**config.mk**
```make
export PLATFORM = ihp-sg13g2
export DESIGN_NAME = chan_cfg_seq
export DESIGN_NICKNAME = d
export VERILOG_FILES = /design/src/rtl/chan_cfg_pkg.sv /design/src/rtl/chan_log2_enc.sv /design/src/rtl/chan_cfg_seq.sv
export SDC_FILE = /design/constraint.sdc
export NUM_CORES = 1
export LEC_CHECK = 0
export BUFFER_PORTS_ARGS = -buffer_cell sg13g2_buf_4
export CAP_MARGIN = 20
export CORE_MARGIN = 20
export CORE_UTILIZATION = 45
export DETAILED_ROUTE_END_ITERATION = 12
export PLACE_DENSITY = 0.79
export SETUP_SLACK_MARGIN = 0.2
export SLEW_MARGIN = 10
export SYNTH_ARGS = -nofsm -noshare
export SYNTH_HDL_FRONTEND = slang
export SYNTH_SLANG_ARGS = --single-unit
```
**constraint.sdc**
```tcl
create_clock -name clk -period 1.49 [get_ports clk]
set_clock_uncertainty 0.1 [all_clocks]
set_input_delay 0.298 -clock clk [delete_from_list [all_inputs] [get_ports clk]]
set_output_delay 0.298 -clock clk [all_outputs]
set_load 0.005 [all_outputs]
```
**src/rtl/chan_cfg_pkg.sv**
```systemverilog
// Shared types and helpers for the channelizer configuration/reset sequencer.
package chan_cfg_pkg;

  typedef enum logic [1:0] {
    S_HOLD,
    S_CONFIG,
    S_RUN
  } state_e;

  localparam int NFFT_MIN         = 3;
  localparam int DEFAULT_FFT_SIZE = 8;

  // Index of the highest set bit; equals log2 for a power-of-two argument.
  function automatic logic [4:0] clog2_pow2(input logic [31:0] v);
    logic [4:0] r;
    r = '0;
    for (int i = 0; i < 32; i++) begin
      if (v[i]) r = 5'(i);
    end
    return r;
  endfunction

endpackage

```
**src/rtl/chan_log2_enc.sv**
```systemverilog
// Combinational FFT-size classifier: power-of-two test, log2 and legal-range flag.
module chan_log2_enc
  import chan_cfg_pkg::*;
#(
  parameter int MAX_FFT_LOG2   = 11,
  parameter int FFT_SIZE_WIDTH = 12
) (
  input  logic [FFT_SIZE_WIDTH-1:0] size_i,
  output logic                      is_pow2_o,
  output logic [4:0]                log2_o,
  output logic                      in_range_o
);

  logic [31:0] size_ext;

  always_comb begin
    size_ext   = 32'(size_i);
    is_pow2_o  = (size_ext != 32'd0) && ((size_ext & (size_ext - 32'd1)) == 32'd0);
    log2_o     = clog2_pow2(size_ext);
    in_range_o = (size_ext >= 32'(DEFAULT_FFT_SIZE)) &&
                 (size_ext <= (32'd1 << MAX_FFT_LOG2));
  end

endmodule

```
**src/rtl/chan_cfg_seq.sv**
```systemverilog
// Configuration and reset sequencer for the M/2 channelizer datapath.
// Optional macro CHAN_CFG_STATS_EN adds saturating handshake and error counters.
module chan_cfg_seq
  import chan_cfg_pkg::*;
#(
  parameter int MAX_FFT_LOG2   = 11,
  parameter int FFT_SIZE_WIDTH = 12,
  parameter int PL_WIDTH       = 16,
  parameter int RESET_CYCLES   = 8,
  parameter int CFG_WIDTH      = 16
) (
  input  logic                      clk,
  input  logic                      sync_reset_n,
  input  logic [FFT_SIZE_WIDTH-1:0] fft_size,
  input  logic [PL_WIDTH-1:0]       payload_length,
  output logic                      reset_int,
  output logic                      reset_int_n,
  output logic [FFT_SIZE_WIDTH-1:0] fft_size_s,
  output logic [PL_WIDTH-1:0]       payload_length_m1,
  output logic                      m_axis_config_tvalid,
  output logic [CFG_WIDTH-1:0]      m_axis_config_tdata,
  input  logic                      m_axis_config_tready,
  output logic                      cfg_busy,
  output logic                      cfg_error
`ifdef CHAN_CFG_STATS_EN
  ,
  output logic [15:0]               cfg_count,
  output logic [15:0]               err_count
`endif
);

  localparam int                CNT_W      = $clog2(RESET_CYCLES);
  localparam logic [CNT_W-1:0]  CNT_RELOAD = CNT_W'(RESET_CYCLES - 1);

  state_e                    state_q, state_d;
  logic [CNT_W-1:0]          cnt_q, cnt_d;
  logic                      reset_int_q, reset_int_n_q;
  logic [FFT_SIZE_WIDTH-1:0] fft_q, acc_fft_q, fft_size_s_q;
  logic [PL_WIDTH-1:0]       pl_q, acc_pl_q, pl_m1_q;
  logic [4:0]                nfft_q;
  logic                      cfg_error_q;
  logic                      fft_chg, pl_chg, chg;
  logic                      enc_pow2, enc_range, fft_legal;
  logic [4:0]                enc_log2;

  chan_log2_enc #(
    .MAX_FFT_LOG2  (MAX_FFT_LOG2),
    .FFT_SIZE_WIDTH(FFT_SIZE_WIDTH)
  ) u_log2_enc (
    .size_i    (fft_q),
    .is_pow2_o (enc_pow2),
    .log2_o    (enc_log2),
    .in_range_o(enc_range)
  );

  // A zero size is "no request" and never counts as a change.
  assign fft_chg   = (fft_q != '0) && (fft_q != acc_fft_q);
  assign pl_chg    = (pl_q != acc_pl_q);
  assign chg       = fft_chg || pl_chg;
  assign fft_legal = enc_pow2 && enc_range;

  always_ff @(posedge clk) begin
    if (!sync_reset_n) begin
      fft_q <= '0;
      pl_q  <= '0;
    end else begin
      fft_q <= fft_size;
      pl_q  <= payload_length;
    end
  end

  // reset_int and its inverse come from the next state so both move on the same edge as the FSM.
  always_ff @(posedge clk) begin
    if (!sync_reset_n) begin
      state_q       <= S_HOLD;
      cnt_q         <= CNT_RELOAD;
      reset_int_q   <= 1'b1;
      reset_int_n_q <= 1'b0;
    end else begin
      state_q       <= state_d;
      cnt_q         <= cnt_d;
      reset_int_q   <= (state_d == S_HOLD);
      reset_int_n_q <= (state_d != S_HOLD);
    end
  end

  always_comb begin
    state_d = state_q;
    cnt_d   = cnt_q;
    unique case (state_q)
      S_HOLD: begin
        if (chg)                cnt_d   = CNT_RELOAD;
        else if (cnt_q == '0)   state_d = S_CONFIG;
        else                    cnt_d   = cnt_q - 1'b1;
      end
      S_CONFIG: begin
        if (chg) begin
          state_d = S_HOLD;
          cnt_d   = CNT_RELOAD;
        end else if (m_axis_config_tready) begin
          state_d = S_RUN;
        end
      end
      S_RUN: begin
        if (chg) begin
          state_d = S_HOLD;
          cnt_d   = CNT_RELOAD;
        end
      end
      default: begin
        state_d = S_HOLD;
        cnt_d   = CNT_RELOAD;
      end
    endcase
  end

  always_comb begin
    m_axis_config_tvalid     = (state_q == S_CONFIG);
    m_axis_config_tdata      = '0;
    m_axis_config_tdata[4:0] = nfft_q;
    cfg_busy                 = (state_q != S_RUN);
  end

  // Requests are validated and latched on the edge that detects the change.
  always_ff @(posedge clk) begin
    if (!sync_reset_n) begin
      acc_fft_q    <= '0;
      acc_pl_q     <= '0;
      fft_size_s_q <= FFT_SIZE_WIDTH'(DEFAULT_FFT_SIZE);
      nfft_q       <= 5'(NFFT_MIN);
      cfg_error_q  <= 1'b0;
      pl_m1_q      <= '0;
    end else if (chg) begin
      acc_pl_q <= pl_q;
      pl_m1_q  <= (pl_q == '0) ? '0 : pl_q - 1'b1;
      if (fft_chg) begin
        acc_fft_q <= fft_q;
        if (fft_legal) begin
          fft_size_s_q <= fft_q;
          nfft_q       <= enc_log2;
          cfg_error_q  <= 1'b0;
        end else begin
          fft_size_s_q <= FFT_SIZE_WIDTH'(DEFAULT_FFT_SIZE);
          nfft_q       <= 5'(NFFT_MIN);
          cfg_error_q  <= 1'b1;
        end
      end
    end
  end

`ifdef CHAN_CFG_STATS_EN
  logic [15:0] cfg_count_q, err_count_q;

  always_ff @(posedge clk) begin
    if (!sync_reset_n) begin
      cfg_count_q <= '0;
      err_count_q <= '0;
    end else begin
      if (m_axis_config_tvalid && m_axis_config_tready && (cfg_count_q != 16'hFFFF))
        cfg_count_q <= cfg_count_q + 16'd1;
      if (fft_chg && !fft_legal && (err_count_q != 16'hFFFF))
        err_count_q <= err_count_q + 16'd1;
    end
  end

  assign cfg_count = cfg_count_q;
  assign err_count = err_count_q;
`endif

  assign reset_int         = reset_int_q;
  assign reset_int_n       = reset_int_n_q;
  assign fft_size_s        = fft_size_s_q;
  assign payload_length_m1 = pl_m1_q;
  assign cfg_error         = cfg_error_q;

endmodule

```
==> reports/qor.yml, run 1 <==
p_clk_frac: 0.275
hold_violations: 0
endpoint_kind: "register"
cp_cell_sequence: "xor2_1 > nor4_2 > nand3_1 > buf_2 > buf_2 > buf_2 > buf_1 > buf_2 > buf_8 > buf_8 > nand3_1 > a21oi_1"
cp-start-kind: "register"
path_clk_slew_ns: 0.04
antenna-diode-count: 0
die_h_um: 173.6
drv_fanout: 1
wl_per_cell_um: 24.12
grt_usage: 0.07483
worst_path_most_repeated_cell: "buf_2"
htree_num_levels: 4
metal2_length_um: 9034
ir_drop_mv: 6.486
power.density_nw_per_um2: 486.0
reg2reg_from: "fft_q[0]"
ys_seq_area_frac: 0.5675
cpPeakStageDelay_ns: 0.21
min_path_type: "input port to register"
grt_pass1_wl_um: 25920
fin_crit_sh: 1.046
syn_area_per_cell_um2: 18.08
cp.required_ns: 1.60
rr_worst_depth: 12
initial_utilization: 0.4698
critPathArrivalTime_ns: 1.67
setup_viol: 15
layout.cells.most_common_list: "93 x tiehi, 73 x buf_1, 71 x dfrbpq_1, 69 x buf_4, 44 x and2_1"
total_power_mw: 5.587
seqCellArea_um2: 4596
endpoint: "acc_fft_q[5]"
critical-path-slowest-cell: "dfrbpq_2"
drive_above_1_share: 0.2654
cts_tree: "done"
critPathTopFamily: "buffers and inverters"
crit_type: "register to register"
crit_buf_inv: 7
finalNonFillerCells: 731
max_cap_viol_count: 0
dr_wl_metal3_um: 7355
grt_pass1_vias: 3961
fp.coreArea_um2: 17090
ant_nets: 0
power_leakage_nw: 447.2
dp.cells: 632
drc: 0
gr-total-overflow: 0
fillers: 757
fin_area_um2: 11500
die_x_um: 173.6
gp_congestion: 0.5401
sw_frac_of_total: 0.1680
fp.dieArea_um2: 30130
drt_pass1_iterations: 4
worst_slack_ns: -0.06788
path_depth: 12
timing.rr.end: "acc_fft_q[5]"
synth.distinct_cells: 36
vias_per_cell: 5.410
violations: "max-fanout violations, negative setup slack"
synth_seq_cells: 93
wl_metal4_um: 1201
io_buffers: 64
syn_area_um2: 8029
placed_area_um2: 9834
final_nets: 750
p_sw_uw: 938.5
pre_cts_ws_ns: -0.1274
syn_to_final_growth_pct: 43.19
final-max-slew-violation-count: 0
routed_wl_um: 17640
crit_fanout: 5
p_seq_frac: 0.633
clockBufferDepth: 2
io_pins: 80
well_tap_count: 0
clock-root-buffer: "buf_4"
rsz0062_at_grt: "true"
synthCells: 444
yosys_warnings: 1
antenna_found_initial: 0
multi_input_area_um2: 3177
regToRegSetupSlack_ns: -0.07
cts_buffers: 17
vias: 3955
drtIter0Drc: 226
status: "finished, violations left"
mostFrequentLayoutCell: "tiehi"
worstSkewPairLatency_ns: 0.34
fmax_ghz: 0.6419
intPower_mw: 4.648
period_needed_ns: 1.558
dpl.hpwl_um: 11630
worstSetupStartpoint: "fft_q[0]"
worst_pin_slew_ns: 0.2129
relSlewSlack: 0.9151
rows: 34
setup_tns_ns: -0.6983
grt_max_degree: 17
clock-sinks: 93
power_frac_comb: 0.092
ys.flop_type: "dfrbpq_1"
-- flip-flops by register name (all words and copies together) (netlist names) --
signal             flops
reset_int              1
fft_size_s             9
cnt_q                  3
pl_q                  16
cfg_error              1
payload_length_m1     16
acc_pl_q              16
reset_int_n            1
acc_fft_q             12
state_q                2
fft_q                 12
nfft_q                 4
-- logic make-up (layout without fill, tap and decap cells) --
family,after synthesis,after routing,synth area share
compound gates,60,60,0.07117
xor+xnor,37,37,0.06689
buf+inv,52,233,0.06079
flops,93,93,0.5675
other cells,2,108,0.001808
simple gates,200,200,0.2319
-- power groups by stage --
stage / clock [mW] / sequential [mW] / combinational, mW
after floorplan: 0 / 3.55 / 0.245
after global placement: 0 / 3.56 / 0.378
final: 1.54 / 3.53 / 0.516
after CTS: 1.56 / 3.53 / 0.441
after global routing: 1.66 / 3.54 / 0.564
after detailed placement: 0 / 3.56 / 0.386
-- metal layers --
metal / share of wire / track usage / vias up
Metal1: - / - / 2011
Metal2: 0.51 / 0.1910 / 1769
Metal3: 0.42 / 0.1151 / 166
Metal4: 0.068 / 0.002537 / 9
Metal5: 0.0025 / 0 / -
-- worst reg2reg max path, stage by stage (launching register included) --
cell and delay, ns:
dfrbpq_2 0.21, xor2_1 0.12, nor4_2 0.17, nand3_1 0.14, buf_2 0.11, buf_2 0.08, buf_2 0.08, buf_1 0.07
buf_2 0.08, buf_8 0.08, buf_8 0.08, nand3_1 0.05, a21oi_1 0.07
-- synth_stat cells, types with 3 or more instances --
master    count  area [µm²]
o21ai_1      29       263.1
nor3_1       19       172.4
buf_2         4       36.29
a22oi_1       4       43.39
inv_1        13       70.76
a21oi_1      23       208.7
xnor2_1       3       43.55
nor2_1       14       101.6
buf_4         4       58.06
buf_8         6       141.5
nor4_1       11       119.8
nor2b_1       8       72.58
nand2_1      35       254.0
xor2_1       34       493.5
nand2b_1     14       127.0
or2_1         4       36.29
nand3_1      31       281.2
and2_1       45       408.2
dfrbpq_1     93        4556
buf_1        25       181.4
nor4_2        5       108.9
or3_1         3       38.10
nand4_1       4       43.55
-- per-stage QoR --
stage / utilization / hold WS, ns
finish: 0.6728 / 0.01590
global route: 0.6728 / -0.009951
CTS: 0.6430 / 0.0009111
detailed placement: 0.5755 / 0.1823
global placement: 0.5755 / 0.1781
floorplan: - / 0.1702
-- final cells by class --
cell class,instances,area share
clock inverter,3,0.001420
clock buffer,28,0.04104
inverter,13,0.006313
tie,108,0.06818
timing repair buffer,189,0.2069
multi-input combinational,297,0.2764
sequential,93,0.3998
-- what timing repair did --
item,4_1_cts,5_1_grt
endpoints found under the setup margin,50,51
endpoints found under the hold margin,7,11
resized for setup,49,42
setup buffers,39,11
hold buffers,7,11
pin swaps,32,26
-- how the worst min path moves through the flow --
| stage | depth (start not counted) | startpoint | slack, ns | endpoint |
|---|---|---|---|---|
| floorplan | 2 | fft_size_s[10] | 0.17 | fft_size_s[10] |
| global placement | 2 | fft_size_s[5] | 0.18 | fft_size_s[5] |
| detailed placement | 2 | fft_size_s[10] | 0.18 | fft_size_s[10] |
| CTS | 2 | fft_size[6] | 0.0009 | fft_q[6] |
| global route | 2 | payload_length[0] | -0.01 | pl_q[0] |
| finish | 2 | payload_length[9] | 0.02 | pl_q[9] |
No activity file was read; power rests on OpenSTA's default activity.
==> run 2: changes to the inputs <==
Settings changed: CAP_MARGIN 20 to 10, GPL_TIMING_DRIVEN from default to 0, REMOVE_ABC_BUFFERS from default to 1.
==> run 2 against run 1 <==
  * The run still ends with max-fanout violations, negative setup slack unresolved
  * Clock-buffer cell count fell by 11
  * Global-route usage fell by 0.82 points
  * Register-to-register slack barely moved
  * Critical path type unchanged
  * Highest routed layer is now Metal4
==> reports/qor.yml, run 2 (synthesis gave the netlist of run 1 again) <==
status: "finished, violations left"
violations: "max-fanout violations, negative setup slack"
drc: 0  # unchanged
cts_tree: "done"
grt_usage: 0.06661  # -0.008229
final_nets: 726  # -3.2%
setup_viol: 43  # +28
worst_slack_ns: -0.05311  # +0.01477 ns
clock-root-buffer: "buf_4"
crit_fanout: 6  # +1
intPower_mw: 4.559  # -1.9%
dpl.hpwl_um: 10960  # -5.8%
power_frac_comb: 0.087  # -0.005
critPathArrivalTime_ns: 1.66  # about the same
wl_per_cell_um: 22.04  # -8.6%
worst_path_most_repeated_cell: "buf_8"
dp.cells: 605  # -4.3%
endpoint_kind: "register"
fmax_ghz: 0.6480  # +0.96%
power_leakage_nw: 458.8  # +2.6%
clock-sinks: 93  # unchanged
layout.cells.most_common_list: "93 x tiehi, 70 x dfrbpq_1, 69 x buf_4, 50 x buf_1, 45 x and2_1"
htree_num_levels: 4  # unchanged
fin_crit_sh: 1.036  # -0.009910
path_clk_slew_ns: 0.03  # about the same
p_clk_frac: 0.260  # -0.015
io_buffers: 64  # unchanged
placed_area_um2: 9527  # -3.1%
rr_worst_depth: 11  # -1
die_h_um: 173.6  # unchanged
die_x_um: 173.6  # unchanged
rows: 34  # unchanged
drt_pass1_iterations: 4  # unchanged
seqCellArea_um2: 4598  # about the same
finalNonFillerCells: 696  # -4.8%
regToRegSetupSlack_ns: -0.05  # about the same
total_power_mw: 5.431  # -2.8%
worstSkewPairLatency_ns: 0.34  # about the same
worst_pin_slew_ns: 0.2203  # +0.007361 ns
drv_fanout: 1  # unchanged
metal2_length_um: 9124  # +1.0%
relSlewSlack: 0.9121  # -0.002936
crit_type: "register to register"
dr_wl_metal3_um: 5802  # -21%
cts_buffers: 17  # unchanged
timing.rr.end: "reset_int"
vias: 3627  # -8.3%
min_from: "payload_length[3]"
final-max-slew-violation-count: 0  # unchanged
gr-total-overflow: 0  # unchanged
gp_congestion: 0.5161  # -4.4%
grt_max_degree: 17  # unchanged
ant_nets: 0  # unchanged
power.density_nw_per_um2: 484.3  # -0.35%
cpPeakStageDelay_ns: 0.19  # -0.02 ns
cp.required_ns: 1.61  # about the same
wl_metal4_um: 416  # -65%
initial_utilization: 0.4698  # unchanged
fp.coreArea_um2: 17090  # unchanged
sw_frac_of_total: 0.1605  # -0.007430
worstSetupStartpoint: "fft_q[10]"
io_pins: 80  # unchanged
routed_wl_um: 15340  # -13%
p_seq_frac: 0.653  # +0.020
mostFrequentLayoutCell: "tiehi"
critical-path-slowest-cell: "dfrbpq_2"
drive_above_1_share: 0.2428  # -0.02257
antenna_found_initial: 0  # unchanged
endpoint: "reset_int"
multi_input_area_um2: 3150  # -0.86%
max_cap_viol_count: 0  # unchanged
vias_per_cell: 5.211  # -3.7%
setup_tns_ns: -1.035  # -0.3364 ns
antenna-diode-count: 0  # unchanged
min_path_type: "input port to register"
rsz0062_at_grt: "true"
hold_violations: 0  # unchanged
grt_pass1_vias: 3565  # -10%
ir_drop_mv: 6.439  # -0.74%
cp_cell_sequence: "buf_8 > xor2_1 > nor4_2 > nand3_1 > buf_2 > buf_8 > a21oi_2 > buf_8 > buf_16 > nand3_1 > or2_1"
fin_area_um2: 11210  # -2.4%
clockBufferDepth: 2  # unchanged
fillers: 786  # +3.8%
cp-start-kind: "register"
p_sw_uw: 872.0  # -7.1%
grt_pass1_wl_um: 23030  # -11%
drtIter0Drc: 256  # +13%
syn_to_final_growth_pct: 39.68
fp.dieArea_um2: 30130  # unchanged
well_tap_count: 0  # unchanged
reg2reg_from: "fft_q[10]"
period_needed_ns: 1.543  # -0.01477 ns
[run 2: cell count changes in the layout (fill, tap and decap cells not counted), sizes merged]
cell         previous run  this run
buf                   199       156
dlygate4sd3            18        26
[run 2: final cells by class]
type / count / share of cell area
Multi-Input combinational cell: 297 / 0.2809
Sequential cell: 93 / 0.4100
Clock buffer: 17 / 0.03495
Clock inverter: 3 / 0.001456
Tie cell: 108 / 0.06989
Inverter: 13 / 0.006310
Timing Repair Buffer: 165 / 0.1966
[run 2: how the worst min path moves through the flow]
stage,slack [ns],cells past startpoint,end
final,0.02,2,pl_q[3]
after global routing,0.0005,2,pl_q[3]
after CTS,0.0003,2,pl_q[1]
after detailed placement,0.18,2,nfft_q[3]
after global placement,0.17,2,nfft_q[2]
after floorplan,0.17,2,fft_size_s[10]
[run 2: worst max-delay path, delay by kind of cell (launching register included)]
kind            cells  cell delay [ns]
flops               1             0.19
compound gates      1             0.08
buf+inv             5             0.45
simple gates        4             0.51
xor+xnor            1             0.12
[run 2: timing repair]
action / in CTS / in global routing
pin swaps: 22 / 27
hold buffers: 14 / 12
gates resized for setup: 68 / 32
endpoints found under the hold margin: 14 / 12
setup buffers: 26 / 19
setup endpoints to repair: 51 / 51
[run 2: metal layers]
metal	vias up	share of wire	track usage
Metal1	1947	-	-
Metal2	1582	0.59	0.1870
Metal3	98	0.38	0.09122
Metal4	0	0.027	0
Metal5	-	0	0
[run 2: per-stage QoR]
stage	utilization	worst slack, ns	hold WS [ns]
CTS	0.6285	-0.01954	0.0002789
global placement	0.5448	-0.9287	0.1746
floorplan	-	-0.3794	0.1702
finish	0.6563	-0.05311	0.02297
detailed placement	0.5575	-0.6996	0.1801
global route	0.6563	-0.1387	0.0004824
[run 2: power groups by stage]
stage	Combinational (mW)	Clock [mW]	Sequential, mW
2_1_floorplan	0.196	0	3.55
3_3_place_gp	0.330	0	3.57
3_5_place_dp	0.354	0	3.57
4_1_cts	0.418	1.44	3.54
5_1_grt	0.519	1.53	3.55
6_report	0.475	1.41	3.54
==> run 3: changes to the inputs <==
Settings changed: SYNTH_HIERARCHICAL from default to 1.
==> run 3 against run 2 <==
  * Area after synthesis grew 7.8%
  * First-iteration DRC count grew 3.1%
  * Critical path depth fell by 2
  * Global-route usage rose by 1.3 points
  * Sequential cell count up 4
  * Cell count grew 9.8%
  * Highest routed layer is now Metal5
  * Sequential share of layout area down 2.3 points
  * The run still ends with max-fanout violations, negative setup slack unresolved
  * Total power grew 5.8%
  * Sequential power up 4%
  * Critical endpoint unchanged
  * Clock power grew 8%
  * Worst hold slack improved by 0.056 ns
==> reports/qor.yml, run 3 <==
vias: 4309  # +19%
hold_depth: 4  # +2
fp.dieArea_um2: 31930  # +6.0%
clock-root-buffer: "buf_4"
cp.required_ns: 1.62  # about the same
synth_seq_cells: 97  # +4.3%
power_leakage_nw: 480.1  # +4.6%
critical-path-slowest-cell: "nor4_1"
whs_ns: 0.07913  # +0.05616 ns
synth_comb_area_leader: "simple AND/OR/NAND/NOR gates"
die_x_um: 178.7  # +2.9%
drtIter0Drc: 264  # +3.1%
dp.cells: 664  # +9.8%
reg2reg_from: "fft_q[4]"
cpPeakStageDelay_ns: 0.27  # +0.08 ns
min_from: "m_axis_config_tready"
mostFrequentLayoutCell: "tiehi"
syn_area_um2: 8655  # +7.8%
io_pins: 80  # unchanged
synth.distinct_cells: 32  # -11%
cp_cell_sequence: "buf_1 > nor4_1 > nand3_1 > buf_1 > buf_2 > a21o_1 > buf_8 > buf_16 > or4_1"
grt_pass1_vias: 4305  # +21%
synth_top_area_share: 0.5491  # -0.01841
final_nets: 782  # +7.7%
layout.cells.most_common_list: "97 x tiehi, 82 x dfrbpq_1, 71 x buf_4, 62 x and2_1, 58 x buf_1"
synth_xor_area_frac: 0.05870  # -0.008193
clockBufferDepth: 2  # unchanged
synth-simple-area-share: 0.2080  # -0.02390
well_tap_count: 0  # unchanged
grt_pass1_wl_um: 28730  # +25%
worstSkewPairLatency_ns: 0.35  # about the same
rr_worst_depth: 9  # -2
path_clk_slew_ns: 0.04  # about the same
worst_path_most_repeated_cell: "buf_1"
gp_congestion: 0.5000  # -3.1%
fin_crit_sh: 1.175  # +0.1394
rows: 35  # +2.9%
synthMuxAreaShare: 0.03354  # +0.03354
finalNonFillerCells: 764  # +9.8%
clock-sinks: 97  # +4.3%
max_cap_viol_count: 0  # unchanged
fp.coreArea_um2: 18290  # +7.0%
regToRegSetupSlack_ns: -0.26  # -0.21 ns
setup_viol: 53  # +23%
synth_common_cells: "97 x dfrbpq_1, 62 x and2_1, 44 x a21oi_1, 44 x o21ai_1, 36 x buf_1"
endpoint_kind: "register"
gr-total-overflow: 0  # unchanged
hold_violations: 0  # unchanged
ant_nets: 0  # unchanged
timing.rr.end: "reset_int"
period_needed_ns: 1.751  # +0.2078 ns
synth_compound_area_frac: 0.09979  # +0.02862
final-max-slew-violation-count: 0  # unchanged
rsz0062_at_grt: "true"
dpl.hpwl_um: 12870  # +17%
status: "finished, violations left"
cts_buffers: 17  # unchanged
violations: "max-fanout violations, negative setup slack"
htree_num_levels: 4  # unchanged
grt_max_degree: 17  # unchanged
pre_cts_ws_ns: -0.8813  # -0.1817 ns
io_buffers: 68  # +6.3%
ys_seq_area_frac: 0.5491  # -0.01841
antenna_found_initial: 0  # unchanged
drv_fanout: 1  # unchanged
ir_drop_mv: 4.396  # -32%
antenna-diode-count: 0  # unchanged
yosys.area.top_type: "dfrbpq_1"
yosys_warnings: 4  # +3
worst_pin_slew_ns: 0.2826  # +0.06229 ns
syn_to_final_growth_pct: 42.75
wl_per_cell_um: 24.77  # +12%
relSlewSlack: 0.8873  # -0.02484
critPathArrivalTime_ns: 1.88  # +0.22 ns
vias_per_cell: 5.640  # +8.2%
worst_slack_ns: -0.2609  # -0.2078 ns
hold_end: "state_q[0]"
drc: 0  # unchanged
initial_utilization: 0.4732  # +0.003369
cp-start-kind: "register"
synthCells: 486  # +9.5%
die_h_um: 178.7  # +2.9%
min_path_type: "input port to register"
yosys-top-cells-area: "dfrbpq_1 55%, and2_1 6.5%, xor2_1 5.0%"
crit_fanout: 8  # +2
syn_area_per_cell_um2: 17.81  # -1.5%
fmax_ghz: 0.5711  # -12%
yosysMostFrequentCell: "dfrbpq_1"
drt_pass1_iterations: 4  # unchanged
crit_type: "register to register"
drive_above_1_share: 0.2016  # -0.04125
power.density_nw_per_um2: 465.3  # -3.9%
grt_usage: 0.07958  # +0.01297
routed_wl_um: 18920  # +23%
cts_tree: "done"
ys.flop_type: "dfrbpq_1"
run 3: kinds of logic after synthesis:
group                  after synthesis
AO/OA/AOI/OAI                       93
XOR/XNOR                            35
buffers and inverters               56
flip-flops                          97
multiplexers                        16
other                                3
AND/OR/NAND/NOR                    186
run 3: final cells by class:
type                       count  area (µm²)
clock buffer                  17       391.9
multi-input combinational    330        3600
inverter                      11       74.39
timing repair buffer         185        2636
clock inverter                15       81.65
tie                          109       791.1
fill                         806        5935
sequential                    97        4779
run 3: metal layers:
layer	GRT usage	vias to the layer above	wire length, µm
Metal1	-	2194	-
Metal2	0.2229	1890	10650
Metal3	0.1009	217	6653
Metal4	0.01027	8	1580
Metal5	0	-	35
run 3: worst max path at each step:
stage	startpoint	endpoint	slack [ns]	cells past startpoint
global route	fft_q[4]	reset_int	-0.32	9
finish	fft_q[4]	reset_int	-0.26	9
floorplan	fft_q[4]	payload_length_m1[11]	-0.78	5
CTS	fft_q[5]	nfft_q[1]	-0.14	12
global placement	fft_q[2]	payload_length_m1[8]	-1.59	5
detailed placement	fft_q[2]	payload_length_m1[9]	-0.88	10
run 3: through the flow:
stage | total power [mW] | util | instance area (µm²) | setup TNS [ns]
after floorplan | 3.914 | - | 9065 | -19.35
after global placement | 4.066 | 0.5496 | 10050 | -48.54
after detailed placement | 4.104 | 0.5690 | 10410 | -26.90
after CTS | 5.743 | 0.6673 | 12200 | -4.873
after global routing | 5.922 | 0.6755 | 12350 | -14.12
final | 5.748 | 0.6755 | 12350 | -10.21
run 3: power breakdown:
part           internal [mW]  switching, mW
clock network          0.842          0.682
logic                  0.294          0.248
registers               3.62         0.0658
total                   4.75          0.996
run 3: timing repair:
item | CTS | global route
resized for setup | 98 | 13
setup buffers | 31 | 9
pin swaps | 38 | 13
endpoints found under the hold margin | 28 | 0
endpoints found under the setup margin | 54 | 56
hold buffers | 28 | 0
run 3: worst max-delay path: cells and delay by family (launching register included):
| family | cells | cell delay (ns) |
|---|---|---|
| simple gates | 3 | 0.57 |
| buf+inv | 5 | 0.58 |
| compound gates | 1 | 0.16 |
| flops | 1 | 0.22 |
